`config.mk`:
```
export PLATFORM = ihp-sg13g2
export DESIGN_NAME = apb_cmd_decoder_flat
export DESIGN_NICKNAME = d
export VERILOG_FILES = /design/src/rtl/gpu_cmd_pkg.sv /design/src/rtl/apb_cmd_decoder_if.sv /design/src/rtl/cmd_fifo.sv /design/src/rtl/apb_cmd_decoder.sv /design/src/flat_wrapper.sv
export SDC_FILE = /design/constraint.sdc
export NUM_CORES = 1
export LEC_CHECK = 0
export BUFFER_PORTS_ARGS = -buffer_cell sg13g2_buf_4
export CORE_ASPECT_RATIO = 1.25
export CORE_MARGIN = 17
export CORE_UTILIZATION = 50
export DETAILED_ROUTE_END_ITERATION = 8
export GPL_ROUTABILITY_DRIVEN = 1
export PLACE_DENSITY_LB_ADDON = 0.15
export REMOVE_ABC_BUFFERS = 1
export SYNTH_ARGS = -nofsm -noshare
export SYNTH_HDL_FRONTEND = slang
export SYNTH_SLANG_ARGS = --single-unit
```
`constraint.sdc`:
```
create_clock -name pclk -period 1.6 [get_ports pclk]
set_clock_uncertainty 0.05 [all_clocks]
set_input_delay 0.08 -clock pclk [delete_from_list [all_inputs] [get_ports pclk]]
set_output_delay 0.08 -clock pclk [all_outputs]
set_load 0.05 [all_outputs]
```
`src/rtl/gpu_cmd_pkg.sv`:
```
// gpu_cmd_pkg: shared opcodes, draw ops, status bit positions and draw-packet layout
package gpu_cmd_pkg;
  localparam int COORD_W_DEF = 10;
  localparam int ST_BUSY = 31;
  localparam int ST_OVF = 30;
  localparam int ST_ILL = 29;
  typedef enum logic [3:0] {
    OP_NOP        = 4'h0,
    OP_SET_COLOR  = 4'h1,
    OP_SET_P1     = 4'h2,
    OP_SET_P2     = 4'h3,
    OP_DRAW_LINE  = 4'h4,
    OP_DRAW_RECT  = 4'h5,
    OP_DRAW_FILL  = 4'h6,
    OP_DRAW_CLEAR = 4'h7,
    OP_CLR_STATUS = 4'hF
  } opcode_e;
  typedef enum logic [1:0] {
    DOP_LINE  = 2'b00,
    DOP_RECT  = 2'b01,
    DOP_FILL  = 2'b10,
    DOP_CLEAR = 2'b11
  } draw_op_e;
  typedef struct packed {
    draw_op_e                 op;
    logic [COORD_W_DEF-1:0]   x1;
    logic [COORD_W_DEF-1:0]   y1;
    logic [COORD_W_DEF-1:0]   x2;
    logic [COORD_W_DEF-1:0]   y2;
    logic [23:0]              color;
  } draw_pkt_t;
  // Opcodes 0x4..0x7 are the draw commands.
  function automatic logic is_draw(input logic [3:0] op);
    return op[3:2] == 2'b01;
  endfunction
  // Draw op is opcode-4, i.e. the low two opcode bits for 0x4..0x7.
  function automatic draw_op_e draw_op(input logic [3:0] op);
    return draw_op_e'(op[1:0]);
  endfunction
endpackage

```
`src/rtl/apb_cmd_decoder_if.sv`:
```
// apb_cmd_decoder_if: command write path from the APB slave plus the draw-packet stream
interface apb_cmd_decoder_if #(parameter int COORD_W = 10);
  logic [31:0]        command_bus;
  logic               penable;
  logic               cmd_ready;
  logic               cmd_valid;
  logic [1:0]         cmd_op;
  logic [COORD_W-1:0] cmd_x1;
  logic [COORD_W-1:0] cmd_y1;
  logic [COORD_W-1:0] cmd_x2;
  logic [COORD_W-1:0] cmd_y2;
  logic [23:0]        cmd_color;
  logic [31:0]        status_value;
  modport slave (
    input  command_bus, penable, cmd_ready,
    output cmd_valid, cmd_op, cmd_x1, cmd_y1, cmd_x2, cmd_y2, cmd_color, status_value
  );
  modport master (
    output command_bus, penable, cmd_ready,
    input  cmd_valid, cmd_op, cmd_x1, cmd_y1, cmd_x2, cmd_y2, cmd_color, status_value
  );
endinterface

```
`src/rtl/cmd_fifo.sv`:
```
// cmd_fifo: draw-packet queue; no fall-through, push-when-full accepted only alongside a pop
module cmd_fifo #(
  parameter int DEPTH = 4,
  parameter int W     = 66
) (
  input  logic                   pclk,
  input  logic                   n_rst,
  input  logic                   push,
  input  logic [W-1:0]           din,
  input  logic                   pop_req,
  output logic                   valid,
  output logic [W-1:0]           dout,
  output logic [$clog2(DEPTH):0] count,
  output logic                   drop
);
  localparam int AW = $clog2(DEPTH);
  localparam logic [AW:0] FULL = (AW+1)'(DEPTH);
  logic [AW-1:0] rd_q, rd_d, wr_q, wr_d;
  logic [AW:0]   cnt_q, cnt_d;
  logic [W-1:0]  mem_q [DEPTH];
  logic          pop, wr;
  // Pointer/count next-state; head data reads zero while empty.
  always_comb begin
    valid = cnt_q != '0;
    pop   = pop_req & valid;
    wr    = push & ((cnt_q != FULL) | pop);
    drop  = push & ~wr;
    rd_d  = rd_q + AW'(pop);
    wr_d  = wr_q + AW'(wr);
    cnt_d = cnt_q + (AW+1)'(wr) - (AW+1)'(pop);
    dout  = valid ? mem_q[rd_q] : '0;
    count = cnt_q;
  end
  // Pointer and occupancy state, cleared asynchronously.
  always_ff @(posedge pclk or negedge n_rst) begin
    if (!n_rst) begin
      rd_q  <= '0;
      wr_q  <= '0;
      cnt_q <= '0;
    end else begin
      rd_q  <= rd_d;
      wr_q  <= wr_d;
      cnt_q <= cnt_d;
    end
  end
  // Storage needs no reset: reads are gated by the count.
  always_ff @(posedge pclk) begin
    if (wr) mem_q[wr_q] <= din;
  end
endmodule

```
`src/rtl/apb_cmd_decoder.sv`:
```
// apb_cmd_decoder: captures APB command words, decodes them into parameter updates and queued draw packets
module apb_cmd_decoder
  import gpu_cmd_pkg::*;
#(
  parameter int FIFO_DEPTH = 4,
  parameter int COORD_W    = 10
) (
  input logic               pclk,
  input logic               n_rst,
  apb_cmd_decoder_if.slave  bus
);
  localparam int PKT_W = 2 + 4*COORD_W + 24;
  localparam int CNT_W = $clog2(FIFO_DEPTH) + 1;
  logic               pen_q, pen_d, dec_q, dec_d, push_q, push_d;
  logic               ovf_q, ovf_d, ill_q, ill_d;
  logic [31:0]        cmd_q, cmd_d;
  logic [23:0]        color_q, color_d;
  logic [COORD_W-1:0] x1_q, x1_d, y1_q, y1_d, x2_q, x2_d, y2_q, y2_d;
  logic [PKT_W-1:0]   pkt_q, pkt_d, head;
  logic [CNT_W-1:0]   count;
  logic [3:0]         op;
  logic               cap, clr, drop, head_vld, unused_cmd;
  assign unused_cmd = ^cmd_q[27:24];
  // Capture on the rising edge of penable, decode one cycle later, push one cycle after that.
  always_comb begin
    op      = cmd_q[31:28];
    pen_d   = bus.penable;
    cap     = bus.penable & ~pen_q;
    cmd_d   = cap ? bus.command_bus : cmd_q;
    dec_d   = cap;
    color_d = (dec_q && op == OP_SET_COLOR) ? cmd_q[23:0] : color_q;
    x1_d    = (dec_q && op == OP_SET_P1) ? cmd_q[2*COORD_W-1:COORD_W] : x1_q;
    y1_d    = (dec_q && op == OP_SET_P1) ? cmd_q[COORD_W-1:0] : y1_q;
    x2_d    = (dec_q && op == OP_SET_P2) ? cmd_q[2*COORD_W-1:COORD_W] : x2_q;
    y2_d    = (dec_q && op == OP_SET_P2) ? cmd_q[COORD_W-1:0] : y2_q;
    push_d  = dec_q && is_draw(op);
    pkt_d   = push_d ? {draw_op(op), x1_q, y1_q, x2_q, y2_q, color_q} : pkt_q;
    clr     = dec_q && op == OP_CLR_STATUS;
    ill_d   = (dec_q && op[3] && op != OP_CLR_STATUS) | (ill_q & ~clr);
    ovf_d   = drop | (ovf_q & ~clr);
  end
  // Command pipeline, parameter registers and sticky flags.
  always_ff @(posedge pclk or negedge n_rst) begin
    if (!n_rst) begin
      pen_q   <= 1'b0;
      cmd_q   <= '0;
      dec_q   <= 1'b0;
      color_q <= '0;
      x1_q    <= '0;
      y1_q    <= '0;
      x2_q    <= '0;
      y2_q    <= '0;
      push_q  <= 1'b0;
      pkt_q   <= '0;
      ovf_q   <= 1'b0;
      ill_q   <= 1'b0;
    end else begin
      pen_q   <= pen_d;
      cmd_q   <= cmd_d;
      dec_q   <= dec_d;
      color_q <= color_d;
      x1_q    <= x1_d;
      y1_q    <= y1_d;
      x2_q    <= x2_d;
      y2_q    <= y2_d;
      push_q  <= push_d;
      pkt_q   <= pkt_d;
      ovf_q   <= ovf_d;
      ill_q   <= ill_d;
    end
  end
  cmd_fifo #(.DEPTH(FIFO_DEPTH), .W(PKT_W)) u_fifo (
    .pclk    (pclk),
    .n_rst   (n_rst),
    .push    (push_q),
    .din     (pkt_q),
    .pop_req (bus.cmd_ready),
    .valid   (head_vld),
    .dout    (head),
    .count   (count),
    .drop    (drop)
  );
  assign bus.cmd_valid = head_vld;
  assign {bus.cmd_op, bus.cmd_x1, bus.cmd_y1, bus.cmd_x2, bus.cmd_y2, bus.cmd_color} = head;
  // Status word assembled from queue occupancy and sticky flags.
  always_comb begin
    bus.status_value          = '0;
    bus.status_value[ST_BUSY] = count != '0;
    bus.status_value[ST_OVF]  = ovf_q;
    bus.status_value[ST_ILL]  = ill_q;
    bus.status_value[3:0]     = 4'(count);
  end
endmodule

```
`src/flat_wrapper.sv`:
```
// flat-port wrapper written by rule: the top's interface ports become plain ports
module apb_cmd_decoder_flat import gpu_cmd_pkg::*;
#(
  parameter int FIFO_DEPTH = 4,
  parameter int COORD_W    = 10
)
  (pclk, n_rst, bus_command_bus, bus_penable, bus_cmd_ready, bus_cmd_valid, bus_cmd_op, bus_cmd_x1, bus_cmd_y1, bus_cmd_x2, bus_cmd_y2, bus_cmd_color, bus_status_value);
  apb_cmd_decoder_if #(.COORD_W(COORD_W)) bus_i ();
  input logic pclk;
  input logic n_rst;
  input wire logic [$bits(bus_i.command_bus)-1:0] bus_command_bus;
  input wire logic [$bits(bus_i.penable)-1:0] bus_penable;
  input wire logic [$bits(bus_i.cmd_ready)-1:0] bus_cmd_ready;
  output wire logic [$bits(bus_i.cmd_valid)-1:0] bus_cmd_valid;
  output wire logic [$bits(bus_i.cmd_op)-1:0] bus_cmd_op;
  output wire logic [$bits(bus_i.cmd_x1)-1:0] bus_cmd_x1;
  output wire logic [$bits(bus_i.cmd_y1)-1:0] bus_cmd_y1;
  output wire logic [$bits(bus_i.cmd_x2)-1:0] bus_cmd_x2;
  output wire logic [$bits(bus_i.cmd_y2)-1:0] bus_cmd_y2;
  output wire logic [$bits(bus_i.cmd_color)-1:0] bus_cmd_color;
  output wire logic [$bits(bus_i.status_value)-1:0] bus_status_value;
  assign bus_i.command_bus = bus_command_bus;
  assign bus_i.penable = bus_penable;
  assign bus_i.cmd_ready = bus_cmd_ready;
  assign bus_cmd_valid = bus_i.cmd_valid;
  assign bus_cmd_op = bus_i.cmd_op;
  assign bus_cmd_x1 = bus_i.cmd_x1;
  assign bus_cmd_y1 = bus_i.cmd_y1;
  assign bus_cmd_x2 = bus_i.cmd_x2;
  assign bus_cmd_y2 = bus_i.cmd_y2;
  assign bus_cmd_color = bus_i.cmd_color;
  assign bus_status_value = bus_i.status_value;
  apb_cmd_decoder #(.FIFO_DEPTH(FIFO_DEPTH), .COORD_W(COORD_W)) u_core (.pclk(pclk), .n_rst(n_rst), .bus(bus_i));
endmodule
```
# --- Word level (Yosys, flattened, before mapping) ---
# Memories as Yosys holds them, arrays and structs flattened.
# Index checks and enable logic that the tools add are counted.
totals:
  out_inout_bits: 99
  mem_count: 1
  ram_bits: 264
  input_bits: 36
  ff_bits: 174
  wordCells: 50
op_classes:
  n_reduce_logical: 8
  bitwise: 12
  mux: 3
  n_addsub: 4
  n_eq_ne: 7
mem_list:
  columns: ["name", "words", "width", "rd", "rd_clocked_by_memory_dff", "wr", "line_no", "rtl"]
  rows:
  - ["u_core.u_fifo.mem_q", 4, 66, 1, 0, 1, "cmd_fifo.sv:20", "logic [W-1:0] mem_q [DEPTH];"]
op_table:
  columns: ["op", "n"]
  rows:
  - ["two-way mux 66 bit", 1]
  - ["== test 4 x 2 -> 1 bit (second input constant)", 2]
  - ["logical AND 1 bit", 7]
  - ["bitwise AND 1 bit", 6]
  - ["adder 2 x 1 -> 2 bit", 2]
  - ["== test 4 x 1 -> 1 bit (second input constant)", 1]
  - ["== test 4 bit (second input constant)", 1]
  - ["!= test 4 bit (second input constant)", 1]
  - ["adder 3 x 1 -> 3 bit", 1]
  - ["!= test 3 bit (second input constant)", 1]
  - ["NOT 1 bit", 3]
  - ["bitwise OR 1 bit", 3]
  - ["nonzero test 3 bit", 1]
  - ["subtractor 3 x 1 -> 3 bit", 1]
  - ["== test 2 x 1 -> 1 bit (second input constant)", 1]
  - ["two-way mux 1 bit", 2]

# --- Depth between registers and ports, before layout ---
# Gate-level depths: netlist (run 1).
logic_depth:
  ltp_word: 7
  ltp_mapped: 8
  ltp_nobuf: 4

# --- By module ---
# A second synthesis (run 1) with hierarchy kept.
unflattened:
  hier_cells: 1151
  area_unflattened_um2: 34647.8
modules_own_cells:
  columns: ["module", "n_inst", "area_each_um2", "cells_each", "seq_area_each_um2"]
  rows:
  - ["cmd_fifo", 1, 23180.8, 768, 13276.0]
  - ["apb_cmd_decoder", 1, 11467.0, 383, 7985.2]

# --- Least setup slack after synthesis (run 1) ---
# No wires, ideal clock.
synth_path:
  path_type: "reg2out"
  start: "reg u_core.u_fifo.cnt_q[2], in the netlist u_core.u_fifo.count[2]"
  end: "out bus_status_value[31]"
  path_slack_ns: 0.247
  path_stages_with_launch: 7
  arrival_ns: 1.223
  cell_sequence: "dfrbpq_1 > buf_2 > nor3_2 > buf_2 > buf_2 > inv_1 > buf_1"
synth_between:
  elab_chain_cells: 1
synth_lines:
  columns: ["element", "line_no", "rtl"]
  rows:
  - ["start: declaration", "cmd_fifo.sv:19", "logic [AW:0] cnt_q, cnt_d;"]
  - ["start signal: assignment", "cmd_fifo.sv:43", "cnt_q <= cnt_d;"]
  - ["nonzero test 3 bit", null, null]
  - ["end: declaration", "flat_wrapper.sv:21", "output wire logic [$bits(bus_i.status_value)-1:0] bus_status_value;"]
# Every way passes these cells.

# --- Worst setup path in the final report (run 1) ---
layout_path:
  start: "reg u_core.u_fifo.rd_q[0]"
  end: "out bus_cmd_y2[9]"
layout_between:
  elab_chain_cells: 2
layout_lines:
  columns: ["element", "line_no", "rtl"]
  rows:
  - ["start: declaration", "cmd_fifo.sv:18", "logic [AW-1:0] rd_q, rd_d, wr_q, wr_d;"]
  - ["start signal: assignment", "cmd_fifo.sv:41", "rd_q <= rd_d;"]
  - ["memory read (4 x 66 bit)", null, null]
  - ["two-way mux 66 bit", "cmd_fifo.sv:31", "dout = valid ? mem_q[rd_q] : '0;"]
  - ["end: declaration", "flat_wrapper.sv:19", "output wire logic [$bits(bus_i.cmd_y2)-1:0] bus_cmd_y2;"]
# Every way passes these cells.

==> results of run 1 <==
power by group through the flow:
stage	registers [mW]	logic (mW)	clock network [mW]
2_1_floorplan	21.6	5.32	0
4_1_cts	21.8	6.57	9.16
3_3_place_gp	21.8	6.41	0
6_report	21.8	6.50	9.05
5_1_grt	22.2	6.93	9.50
3_5_place_dp	21.9	6.47	0
layer usage:
layer	vias to the layer above	track usage	share of wire
Metal2	4418	0.190	0.54
Metal5	-	0	0
Metal3	31	0.132	0.46
Metal1	5379	-	-
Metal4	0	0.000635	0.0054
flip-flops by register name, indices dropped and copies added, names as in the netlist, 2 cells and up:
name and cells:
u_core.u_fifo.rd_q 2, u_core.u_fifo.mem_q 264, u_core.pkt_q 66, u_core.x2_q 10
u_core.color_q 24, u_core.u_fifo.wr_q 2, u_core.x1_q 10, u_core.y2_q 10
u_core.u_fifo.count 3, u_core.cmd_q 28, u_core.y1_q 10
synth_stat cells (all sizes together):
cell type and number:
tiehi 1, nand2b 3, mux4 66, nand3 2, dfrbpq 434, nor2b 71
tielo 1, a21oi 4, inv 9, nand4 2, nand2 11, xor2 1
and2 1, and4 4, buf 108, nor3 7, nor2 2, xnor2 3
a21o 2, mux2 418, a22oi 1, a221oi 1, o21ai 8
cell type report:
class | count | area, sq um
flip-flops and latches | 434 | 21300
multi-input cells | 607 | 11300
inverters | 9 | 49.0
tie cells | 290 | 2100
fillers | 3104 | 26800
repair buffers | 294 | 3560
clock buffers | 66 | 2990
final timing paths:
kind	slack, ps	to	cells past startpoint
worst max-delay path	110	bus_cmd_y2[9]	5
worst min-delay path	90	u_core.cmd_q[6]	2
worst max register to register	180	u_core.u_fifo.mem_q[3][49]	6
worst min register to register	250	u_core.ovf_q	2
max in group asynchronous	950	u_core.cmd_q[18]	4
min in group pclk	230	u_core.pen_q	2
worst max-delay path: cells and delay by family (launching register included):
| kind | cells | cell delay [ps] |
|---|---|---|
| buf+inv | 3 | 500 |
| mux | 1 | 280 |
| flops | 1 | 230 |
| simple gates | 1 | 80 |
cells by family (layout without fill, tap and decap cells):
| group | count (synthesis) | after routing | synth area share |
|---|---|---|---|
| buffers and inverters | 117 | 369 | 0.0525 |
| multiplexers | 484 | 484 | 0.294 |
| AND/OR/NAND/NOR | 103 | 103 | 0.0278 |
| AO/OA/AOI/OAI | 16 | 16 | 0.00465 |
| other | 2 | 290 | 0.000423 |
| XOR/XNOR | 4 | 4 | 0.00169 |
| flip-flops | 434 | 434 | 0.619 |
timing repair:
action	4_1_cts	5_1_grt
pin swaps	1	2
hold buffers	30	0
setup endpoints to repair	15	65
gates resized for setup	2	9
endpoints found under the hold margin	30	0
setup buffers	0	3
==> impl_metrics.json, run 1 <==
{
  "finalNonFillerCells": 1700,
  "wl_metal4_um": 287,
  "grt_overflow": 0,
  "drv_fanout": 0,
  "wirelength_um": 52900,
  "critPathCaptureType": "primary output",
  "fmax_mhz": 669,
  "place_congestion": 0.509,
  "synth_seq_area_share": 0.619,
  "p_switching_mw": 6.75,
  "grt_use_total": 0.0793,
  "fin_nets": 1736,
  "die_w_um": 268,
  "first_global_vias": 11294,
  "critPathKind": "reg2out",
  "critPathLaunchType": "flip-flop",
  "final_common_cell": "dfrbpq_1",
  "setup_tns_ps": 0,
  "place_area_sq_mm": 0.0377,
  "critical-path-slowest-cell": "mux4_1",
  "clk_pin_slew_worst_paths_ps": 20,
  "clkLatencyLatePin_ps": 280,
  "p_int_mw": 30.6,
  "fin_area_sq_mm": 0.0412,
  "drv_cap": 0,
  "finalPower_mw": 37.3,
  "dp_cells": 1601,
  "cp.arrival_ps": 1360,
  "drcViolationCount": 0,
  "initial_core_util": 0.505,
  "p_sw_frac": 0.181,
  "num_tap_cells": 0,
  "cp-startpoint": "u_core.u_fifo.rd_q[0]",
  "dr_wl_metal3_um": 24200,
  "core_area_sq_mm": 0.0680,
  "avgSynthCellArea_sq_um": 29.6,
  "final_util": 0.606,
  "metal2Wirelength_um": 28300,
  "dieArea_sq_mm": 0.0878,
  "rsz0062_at_grt": "true",
  "yosysTopAreaCellShare": 0.619,
  "final_max_slew_viol_count": 0,
  "die_h_um": 327,
  "synth.area.top_cells": "dfrbpq_1, mux2_1, mux4_1",
  "final.setup.worst_slack_ps": 106,
  "num_rows": 77,
  "comb_power_share": 0.174,
  "path_max_fanout": 6,
  "area_delta_synth_final_pct": 20.1,
  "hold_ws_ps": 85.0,
  "routedWlPerCell_um": 31.1,
  "drtIter0Drc": 335,
  "yosys_warnings": 1,
  "htreeDepth": 3,
  "ys_types": 29,
  "cts_buffers": 64,
  "yosysTopAreaCell": "dfrbpq_1",
  "place.port_buffers": 104,
  "most-common-layout-cells": "dfrbpq_1, mux2_1, tiehi",
  "ctsLongestPathBuffers": 3,
  "dp_hpwl_um": 39100,
  "antenna_found_initial": 0,
  "cts.sinks": 434,
  "firstDrtPassIters": 4,
  "leakagePower_nw": 2010,
  "min_period_over_period": 0.934,
  "grt_first_pass_wirelength_um": 82300,
  "antennaDiodeCount": 0,
  "required_ps": 1470,
  "relSlewSlack": 0.819,
  "cellPowerDensity_mw_per_mm2": 905,
  "vias": 9828,
  "p_clk_frac": 0.242,
  "grt_max_degree": 9,
  "min_period_ps": 1490,
  "hold_path_class": "in2async",
  "tightest_slew_ps": 454,
  "postRouteAntennaNets": 0,
  "vdd_drop_max_mv": 9.19,
  "status": "finished clean",
  "drive_above_1_share": 0.147,
  "cts_tree": "done",
  "hold_viol": 0,
  "syn-cell-area_sq_mm": 0.0343,
  "crit_path_max_incr_delay_ps": 280,
  "cts_root_buffer": "buf_16",
  "pre_cts_slack_ps": 56.8,
  "setup_viol": 0,
  "seqPwrFrac": 0.583,
  "io_pins": 135,
  "path_cells": "buf_2, buf_2, mux4_1, nor2b_1, buf_4",
  "path_common_cell": "buf_2",
  "ys_seq_elements": 434,
  "avgViaCountPerCell": 5.78,
  "postSynthCellCount": 1160,
  "r2r_start": "u_core.u_fifo.count[0]"
}
Note: power is estimated with default switching activity, not from simulation.
==> run 2: changes to the inputs <==
- PLACE_DENSITY: not set -> 0.8
- PLACE_DENSITY_LB_ADDON: 0.15 -> not set
==> impl_metrics.json, run 2 (synthesis results as in run 1) <==
{
  "status": "finished clean",
  "min_period_over_period": 0.928,
  "vdd_drop_max_mv": 15.6,
  "critPathLaunchType": "flip-flop",
  "fmax_mhz": 673,
  "place.port_buffers": 104,
  "final_common_cell": "dfrbpq_1",
  "num_tap_cells": 0,
  "clkLatencyLatePin_ps": 280,
  "io_pins": 135,
  "tightest_slew_ps": 348,
  "dp_hpwl_um": 39500,
  "final_max_slew_viol_count": 0,
  "vias": 10162,
  "most-common-layout-cells": "dfrbpq_1, mux2_1, tiehi",
  "hold_start": "bus_cmd_ready",
  "firstDrtPassIters": 4,
  "core_area_sq_mm": 0.0680,
  "path_max_fanout": 7,
  "drv_fanout": 0,
  "cellPowerDensity_mw_per_mm2": 907,
  "finalPower_mw": 37.5,
  "rsz0062_at_grt": "false",
  "largest-register": "u_core.u_fifo.mem_q",
  "dp_cells": 1608,
  "required_ps": 1470,
  "finalNonFillerCells": 1703,
  "dieArea_sq_mm": 0.0878,
  "die_h_um": 327,
  "avgViaCountPerCell": 5.97,
  "relSlewSlack": 0.861,
  "setup_viol": 0,
  "ctsLongestPathBuffers": 3,
  "top_regs": "u_core.u_fifo.mem_q x264, u_core.pkt_q x66, u_core.cmd_q x28",
  "largest_reg_flops": 264,
  "ff2ff_setup_slack_ps": 130,
  "place_area_sq_mm": 0.0378,
  "fin_nets": 1739,
  "routedWlPerCell_um": 31.6,
  "hold_ws_ps": 33.0,
  "die_w_um": 268,
  "hold_path_class": "in2reg",
  "pre_cts_slack_ps": 133,
  "min_period_ps": 1480,
  "cts.sinks": 434,
  "initial_core_util": 0.505,
  "place_congestion": 0.506,
  "drv_cap": 0,
  "antenna_found_initial": 0,
  "critPathKind": "reg2out",
  "drtIter0Drc": 348,
  "cts_root_buffer": "buf_16",
  "grt_first_pass_wirelength_um": 83900,
  "critPathCaptureType": "primary output",
  "grt_overflow": 0,
  "grt_max_degree": 9,
  "cts_buffers": 64,
  "cp-startpoint": "u_core.u_fifo.rd_q[0]",
  "leakagePower_nw": 2020,
  "final.setup.worst_slack_ps": 115,
  "wirelength_um": 53800,
  "r2r_start": "u_core.u_fifo.count[0]",
  "drcViolationCount": 0,
  "drive_above_1_share": 0.150,
  "post-cts-setup-buffers": 0,
  "hold_viol": 0,
  "cts_tree": "done",
  "cp.arrival_ps": 1350,
  "area_delta_synth_final_pct": 20.2,
  "grt_use_total": 0.0807,
  "clk_pin_slew_worst_paths_ps": 20,
  "antennaDiodeCount": 0,
  "fin_area_sq_mm": 0.0413,
  "num_rows": 77,
  "postRouteAntennaNets": 0,
  "htreeDepth": 3,
  "first_global_vias": 11507
}
==> run 2: cell count changes in the layout (fill, tap and decap cells not counted), sizes merged <==
cell and delta:
buf +4, dlygate4sd3 -1
==> run 2: worst max-delay path: stages (launching register included) <==
cell and delay (ps):
dfrbpq_2 240, buf_4 170, buf_4 180, mux4_1 280
nor2b_1 90, buf_4 110
==> run 2: worst paths after layout <==
path | endpoint | depth (start not counted)
hold / removal | u_core.ovf_q | 4
setup reg to reg | u_core.u_fifo.mem_q[3][7] | 6
min in group asynchronous | u_core.cmd_q[11] | 2
hold reg to reg | u_core.u_fifo.wr_q[1] | 1
max in group asynchronous | u_core.cmd_q[6] | 3
setup / recovery | bus_cmd_color[13] | 5
==> run 2: layer usage <==
metal	vias up	track usage	routed length, um
Metal1	5394	-	-
Metal2	4683	0.203	29400
Metal3	83	0.127	23700
Metal4	2	0	664
Metal5	-	0	4
==> run 2: where the power goes <==
| group | internal [mW] | total, mW | switching [mW] |
|---|---|---|---|
| registers | 20.0 | 21.8 | 1.77 |
| clock network | 5.99 | 9.02 | 3.03 |
| logic | 4.57 | 6.62 | 2.04 |
==> run 2: metrics by stage <==
step / util / TNS [ps]
final: 0.607 / 0
after global routing: 0.607 / 0
after CTS: 0.607 / -6.53
after detailed placement: 0.556 / 0
after global placement: 0.556 / 0
after floorplan: - / -425350
==> run 2: area by class of cell <==
cell class | count | area [sq um]
Fill cell | 3044 | 26700
Clock buffer | 66 | 2990
Sequential cell | 434 | 21300
Inverter | 9 | 49.0
Timing Repair Buffer | 297 | 3620
Multi-Input combinational cell | 607 | 11300
Tie cell | 290 | 2100
==> run 2: repair_timing <==
action,4_1_cts,5_1_grt
setup endpoints to repair,15,47
endpoints found under the hold margin,29,0
hold buffers,29,0
pin swaps,0,0
resized for setup,2,7
==> run 3: changes to the inputs <==
- CTS_BUF_LIST: not set -> sg13g2_buf_8
==> impl_metrics.json, run 3 (synthesis results as in run 1) <==
{
  "initial_core_util": 0.505,
  "grt_use_total": 0.0794,
  "place_congestion": 0.506,
  "hold_viol": 0,
  "largest-register": "u_core.u_fifo.mem_q",
  "drtIter0Drc": 305,
  "vias": 10044,
  "grt_first_pass_wirelength_um": 83000,
  "final_max_slew_viol_count": 0,
  "num_tap_cells": 0,
  "grt_use_metal2": 0.198,
  "grt_use_metal3": 0.127,
  "final_common_cell": "dfrbpq_1",
  "clk_pin_slew_worst_paths_ps": 30,
  "drive_above_1_share": 0.153,
  "dp_hpwl_um": 39500,
  "cellPowerDensity_mw_per_mm2": 850,
  "status": "finished clean",
  "cts_tree": "done",
  "cts.sinks": 434,
  "routedWlPerCell_um": 31.1,
  "hold_path_class": "in2async",
  "ff2ff_setup_slack_ps": 180,
  "r2r_start": "u_core.u_fifo.count[1]",
  "dieArea_sq_mm": 0.0878,
  "r2r-end": "u_core.u_fifo.mem_q[3][7]",
  "leakagePower_nw": 2060,
  "first_global_vias": 11472,
  "post-cts-setup-buffers": 0,
  "top_regs": "u_core.u_fifo.mem_q x264, u_core.pkt_q x66, u_core.cmd_q x28",
  "grt.busiest_layer": "Metal2",
  "io_pins": 135,
  "rsz0062_at_grt": "false",
  "clkLatencyLatePin_ps": 310,
  "wirelength_um": 53000,
  "antenna_found_initial": 0,
  "most-common-layout-cells": "dfrbpq_1, mux2_1, tiehi",
  "cts_buffers": 64,
  "critPathCaptureType": "primary output",
  "grt_max_degree": 9,
  "core_area_sq_mm": 0.0680,
  "setup_tns_ps": 0,
  "cp.arrival_ps": 1370,
  "drcViolationCount": 0,
  "area_delta_synth_final_pct": 16.3,
  "fillerInstances": 3172,
  "relSlewSlack": 0.859,
  "critPathKind": "reg2out",
  "setup_viol": 0,
  "postRouteAntennaNets": 0,
  "fmax_mhz": 667,
  "tightest_slew_ps": 353,
  "largest_reg_flops": 264,
  "min_period_ps": 1500,
  "cts_root_buffer": "buf_8",
  "ff2ff_path_depth": 6,
  "vdd_drop_max_mv": 6.66,
  "antennaDiodeCount": 0,
  "required_ps": 1470,
  "critPathLaunchType": "flip-flop",
  "drv_fanout": 0,
  "avgViaCountPerCell": 5.89,
  "num_rows": 77,
  "path_max_fanout": 8,
  "drv_cap": 0,
  "use_metal4": 0,
  "place.port_buffers": 104,
  "die_w_um": 268,
  "firstDrtPassIters": 4,
  "fin_nets": 1740,
  "finalPower_mw": 33.9,
  "die_h_um": 327,
  "htreeDepth": 3,
  "min_period_over_period": 0.937,
  "ctsLongestPathBuffers": 3,
  "grt_overflow": 0
}
[run 3: worst max-delay path, stage by stage, from the launching register on]
cell,delay [ps]
dfrbpq_2,240
buf_8,130
buf_8,110
buf_4,130
mux4_1,250
nor2b_2,100
buf_8,90
[run 3: area by class of cell]
cell class,instances,area (sq um),area share
sequential,434,21300,0.532
multi-input combinational,607,11300,0.282
tie,290,2100,0.0527
timing repair buffer,298,3690,0.0923
clock inverter,1,18.1,0.000454
clock buffer,65,1530,0.0384
inverter,9,49.0,0.00123
[run 3: worst max path at each step]
stage,startpoint,end,slack (ps),depth (start not counted)
detailed placement,u_core.u_fifo.count[0],u_core.u_fifo.mem_q[3][7],130,6
CTS,u_core.u_fifo.count[0],bus_cmd_y1[2],6,6
floorplan,u_core.u_fifo.count[1],u_core.u_fifo.mem_q[0][0],-2300,4
finish,u_core.u_fifo.rd_q[0],bus_cmd_color[21],100,6
global placement,u_core.u_fifo.count[0],u_core.u_fifo.mem_q[3][40],190,6
global route,u_core.u_fifo.rd_q[0],bus_cmd_y1[2],2,6
[run 3: where the power goes]
group	total (mW)	internal, mW	switching (mW)
clock network	5.53	3.00	2.53
logic	6.64	4.61	2.03
registers	21.8	20.0	1.77
total	33.9	27.6	6.32
[run 3: what timing repair did]
item                       in CTS  in global routing
setup endpoints to repair      31                 44
pin swaps                       0                  0
hold endpoints to repair       32                  0
gates cloned                    0                  0
hold buffers                   30                  0
resized for setup               4                 17
[run 3: layer usage]
metal	wire, um	vias up	part of all wire
Metal1	-	5393	-
Metal2	29300	4601	0.55
Metal3	23500	50	0.44
Metal4	231	0	0.0044
Metal5	0	-	0
[run 3: stage by stage]
step	instances	utilization	setup WS [ps]	hold WS (ps)	cell area [sq um]
after floorplan	1340	-	-2300	62.2	34700
after global placement	1608	0.556	187	124	37800
after detailed placement	1608	0.556	133	125	37800
after CTS	1704	0.586	6.49	108	39900
after global routing	1704	0.587	1.57	114	39900
final	1704	0.587	101	129	39900
